### config.mk
export PLATFORM = ihp-sg13g2
export DESIGN_NAME = stream_master_gen
export DESIGN_NICKNAME = d
export VERILOG_FILES = /design/src/rtl/stream_gen_pkg.sv /design/src/rtl/stream_master_gen.sv
export SDC_FILE = /design/constraint.sdc
export NUM_CORES = 1
export LEC_CHECK = 0
export BUFFER_PORTS_ARGS = -buffer_cell sg13g2_buf_4
export CORE_ASPECT_RATIO = 2
export CORE_MARGIN = 20
export CORE_UTILIZATION = 29
export CTS_CLUSTER_DIAMETER = 100
export DETAILED_ROUTE_END_ITERATION = 10
export SLEW_MARGIN = 10
export SYNTH_ARGS = -nofsm -noshare
export SYNTH_HDL_FRONTEND = slang
export SYNTH_SLANG_ARGS = --single-unit
### constraint.sdc
create_clock -name clk -period 1.6 [get_ports clk]
set_input_delay 0.24 -clock clk [delete_from_list [all_inputs] [get_ports clk]]
set_output_delay 0.24 -clock clk [all_outputs]
set_load 0.02 [all_outputs]
### src/rtl/stream_gen_pkg.sv
// rtl/stream_gen_pkg.sv - shared encodings for the valid/ready stream generator
package stream_gen_pkg;

   localparam int PKT_CNT_W = 16;

   localparam logic [1:0] MODE_CONT = 2'd0;
   localparam logic [1:0] MODE_GAP  = 2'd1;
   localparam logic [1:0] MODE_PKT  = 2'd2;

   typedef enum logic [1:0] {
      ST_IDLE,
      ST_SEND,
      ST_GAP
   } state_t;

   // The reserved encoding behaves as continuous mode.
   function automatic logic [1:0] norm_mode(input logic [1:0] m);
      return (m == 2'd3) ? MODE_CONT : m;
   endfunction

endpackage

### src/rtl/stream_master_gen.sv
// rtl/stream_master_gen.sv - incrementing valid/ready stream source with
// continuous, gapped and packet modes
module stream_master_gen
   import stream_gen_pkg::*;
#(
   parameter int DATA_W    = 32,
   parameter int PKT_LEN   = 16,
   parameter int GAP_CYC   = 0,
   parameter int START_VAL = 0
) (
   input  logic                 clk,
   input  logic                 rst,
   input  logic                 en,
   input  logic [1:0]           mode,
   input  logic                 ready,
   output logic [DATA_W-1:0]    data,
   output logic                 valid,
   output logic                 last,
   output logic [PKT_CNT_W-1:0] pkt_cnt
);

   localparam int BW = $clog2(PKT_LEN + 1);
   localparam int GW = (GAP_CYC > 0) ? $clog2(GAP_CYC + 1) : 1;
   localparam logic [BW-1:0] LAST_IDX = BW'(PKT_LEN - 1);
   localparam logic [GW-1:0] GAP_LAST = GW'((GAP_CYC > 0) ? GAP_CYC - 1 : 0);

   state_t                 state, state_nxt;
   logic [1:0]             mode_q, mode_nxt;
   logic [BW-1:0]          beat_q, beat_nxt;
   logic [GW-1:0]          gap_q, gap_nxt;
   logic [DATA_W-1:0]      data_nxt;
   logic                   valid_nxt, last_nxt;
   logic [PKT_CNT_W-1:0]   pkt_nxt;
   logic                   hs;

   assign hs = valid && ready;

   always_ff @(posedge clk or posedge rst) begin
      if (rst) begin
         state   <= ST_IDLE;
         mode_q  <= MODE_CONT;
         beat_q  <= '0;
         gap_q   <= '0;
         data    <= DATA_W'(START_VAL);
         valid   <= 1'b0;
         last    <= 1'b0;
         pkt_cnt <= '0;
      end else begin
         state   <= state_nxt;
         mode_q  <= mode_nxt;
         beat_q  <= beat_nxt;
         gap_q   <= gap_nxt;
         data    <= data_nxt;
         valid   <= valid_nxt;
         last    <= last_nxt;
         pkt_cnt <= pkt_nxt;
      end
   end

   always_comb begin
      state_nxt = state;
      mode_nxt  = mode_q;
      gap_nxt   = gap_q;
      case (state)
         ST_IDLE: begin
            if (en) begin
               state_nxt = ST_SEND;
               mode_nxt  = norm_mode(mode);
            end
         end
         ST_SEND: begin
            // Dropping en wins over a pending gap.
            if (hs) begin
               if (!en) begin
                  state_nxt = ST_IDLE;
               end else if (GAP_CYC > 0 &&
                            (mode_q == MODE_GAP || (mode_q == MODE_PKT && last))) begin
                  state_nxt = ST_GAP;
                  gap_nxt   = '0;
               end
            end
         end
         ST_GAP: begin
            if (gap_q == GAP_LAST) begin
               if (en) begin
                  state_nxt = ST_SEND;
                  mode_nxt  = norm_mode(mode);
               end else begin
                  state_nxt = ST_IDLE;
               end
            end else begin
               gap_nxt = gap_q + 1'b1;
            end
         end
         default: state_nxt = ST_IDLE;
      endcase
   end

   // Registered outputs are precomputed from the next state, so ready never
   // reaches an output combinationally.
   always_comb begin
      data_nxt  = hs ? data + 1'b1 : data;
      beat_nxt  = beat_q;
      pkt_nxt   = pkt_cnt;
      if (hs) begin
         beat_nxt = (beat_q == LAST_IDX) ? '0 : beat_q + 1'b1;
         if (last) begin
            pkt_nxt = pkt_cnt + 1'b1;
         end
      end
      valid_nxt = (state_nxt == ST_SEND);
      last_nxt  = (state_nxt == ST_SEND) && (mode_nxt == MODE_PKT) && (beat_nxt == LAST_IDX);
   end

endmodule

==> results.toml <==
[die]
nWellTaps = 0
die-area_sq_mm = 0.02727
dieHeight_um = 214.4
row_count = 45
pin_count = 56
die_w_um = 127.2
start_util = 0.2983
core_sq_mm = 0.01478

[global_routing]
grt_overflow = 0
grt_start_max_net_pins = 17
grt_pass1_vias = 1751
antenna_found_initial = 0
track_usage = 0.04391
grt_pass1_wl_um = 12330

[synthesis]
ys.flop_type = "dfrbpq_1"
synth_area_leader_cell = "dfrbpq_1"
synth_most_common_cell = "dfrbpq_1"
netlist_area_sq_mm = 0.004409
avgSynthCellArea_sq_um = 22.27
ys_types = 22
ys_warn_count = 1
syn_inst = 198
seq_area_frac_synth = 0.6333
synth.top_cell.area_share = 0.6333
yosys-top-cells-area = "dfrbpq_1, xnor2_1, xor2_1, nand2_1, nand4_1"
ys_ff_latch = 57
synthTopCellsByCount = "dfrbpq_1, xnor2_1, nand2_1"
synthesis.nets = 204

[pwr]
p_clk_frac = 0.449
switching_share = 0.1703
p_per_area_mw_per_mm2 = 752.5
power_frac_comb = 0.066
vdd_drop_max_mv = 5.113
p_leak_uw = 0.5951
p_seq_frac = 0.486
netSwitchingPower_uw = 776.5
p_int_uw = 3783

[sta]
min_period_ps = 1338
setup_ws_ps = 262.5
fin_worst_skew_ps = 5.211
fin_crit_sh = 0.8359
finalSetupTns_ps = 0
maxSlewHeadroom = 0.9022
drv_fanout = 1
finalMaxSlewViolations = 0
tightest_slew_ps = 245.2
max_clock_freq_ghz = 0.7477
setup_violations = 0
hold_viol_final = 0
rsz0062_at_grt = "false"

[clock_tree]
cts_tree = "done"
htree_num_levels = 4
cts_root_buf = "buf_8"
clk_latency_ps = 290
clk_pin_slew_ps = 30
clock_path_buffers = 2
cts.repair.resized = 0
hold_buffers = 0
postCtsSetupBuffers = 0
cts_buffers = 17
cts_sinks = 57

[setup_path]
startpoint = "state[0]"
cp_data_required_time_ps = 1770
critPathLaunchType = "flop"
slowest_stage = "and4_2"
r2r-start = "state[0]"
crit_fanout = 5
r2r_cells = 6
path_depth = 6
r2r_slack_ps = 260
end_kind = "flop"
path_delay_family = "simple AND/OR/NAND/NOR gates"
cpMostUsedCell = "and4_2"
timing.rr.end = "pkt_cnt[15]"
crit_buf_inv = 1
cp_cell_sequence = "buf_1, and4_2, and4_1, and4_2, nand4_1, xnor2_1"
path_class = "flop to flop"
worstPathArrival_ps = 1510
max_stage_delay_ps = 240
cp-endpoint = "pkt_cnt[15]"

[cells_and_area]
nNetsFinal = 288
drive_gt1_frac = 0.2753
syn_to_final_growth_pct = 37.45
insertedDiodeCount = 0

[status]
failed_checks = "max-fanout violations"
outcome = "finished with violations"

[drt]
drt-total-wl_um = 7779
wl_per_cell_um = 27.10
wl_metal3_um = 3281
ant_nets = 0
vias_per_cell = 5.568
route.detailed.drc = 0
first_pass_iters = 4
vias = 1598
drt_iter0_drc = 39
wl_metal4_um = 14
drt-metal2-wl_um = 4484

[worst_hold_path]
hold_path_class = "primary input to flop"

[place]
gp_congestion = 0.5106
dp_slack_ps = 189.1
post-dp-hpwl_um = 6000
io_buffers = 55

[job]
cap_violations = 0
layout by cell type, fill, tap and decap left out, drive strengths merged, types with 2 or more instances in the layout:
cell type	synthesis	final
and2	7	7
and3	5	5
and4	6	6
buf	3	85
dfrbpq	57	57
inv	5	12
mux2	2	2
nand2	21	21
nand3	14	14
nand4	13	13
nor2	4	4
nor2b	3	3
nor3	2	2
xnor2	39	39
xor2	13	13
state kept, by name, summed over array words and instances, names as in the netlist:
signal   flops
beat_q       5
pkt_cnt     16
mode_q       2
state        1
last         1
data        32
routing by layer:
| metal | vias up | GRT usage | part of all wire |
|---|---|---|---|
| Metal5 | - | 0 | 0 |
| Metal4 | 0 | 0 | 0.0018 |
| Metal3 | 6 | 0.06533 | 0.42 |
| Metal2 | 700 | 0.1164 | 0.58 |
| Metal1 | 892 | - | - |
kinds of logic after synthesis:
| group | Yosys count | synth area share |
|---|---|---|
| buffers and inverters | 8 | 0.01440 |
| xor gates and xnor gates | 52 | 0.1712 |
| DFF | 57 | 0.6333 |
| muxes | 2 | 0.008230 |
| AOI/OAI and AO/OA | 2 | 0.004938 |
| and+or+nand+nor | 77 | 0.1679 |
final cells by class:
class                           count  area [sq um]
Fill cell                         888          8718
Clock buffer                       17         749.3
Multi-Input combinational cell    133          1553
Timing Repair Buffer               68         899.9
Inverter                            5         27.22
Clock inverter                      7         38.10
Sequential cell                    57          2792
metrics by stage:
stage	power, uW	utilization	instance area, sq um	std cells	hold slack, ps
detailed placement	2539	0.3568	5273	263	271.5
floorplan	2374	-	4409	198	249.1
global route	4710	0.4101	6060	287	121.4
finish	4560	0.4101	6060	287	132.0
global placement	2533	0.3568	5273	263	261.3
CTS	4606	0.4101	6060	287	126.0
worst register-to-register path: cells and delay by family, from the launching register on:
family / cells / stage delay [ps]
buffers and inverters: 1 / 120
flip-flops: 1 / 170
AND/OR/NAND/NOR: 4 / 800
XOR/XNOR: 1 / 120
power by group through the flow:
| stage | Sequential, uW | Clock (uW) | Combinational [uW] |
|---|---|---|---|
| 2_1_floorplan | 2260 | 0 | 118 |
| 3_3_place_gp | 2230 | 0 | 305 |
| 3_5_place_dp | 2230 | 0 | 306 |
| 4_1_cts | 2220 | 2080 | 307 |
| 5_1_grt | 2230 | 2150 | 330 |
| 6_report | 2210 | 2050 | 300 |
how the worst min path moves through the flow:
stage / end / start / cells after the start
3_3_place_gp: beat_q[4] / beat_q[4] / 2
4_1_cts: state[0] / en / 2
5_1_grt: state[0] / en / 2
2_1_floorplan: beat_q[4] / beat_q[4] / 2
6_report: state[0] / en / 2
3_5_place_dp: beat_q[4] / beat_q[4] / 2
No activity file was read; power rests on OpenSTA's default activity.
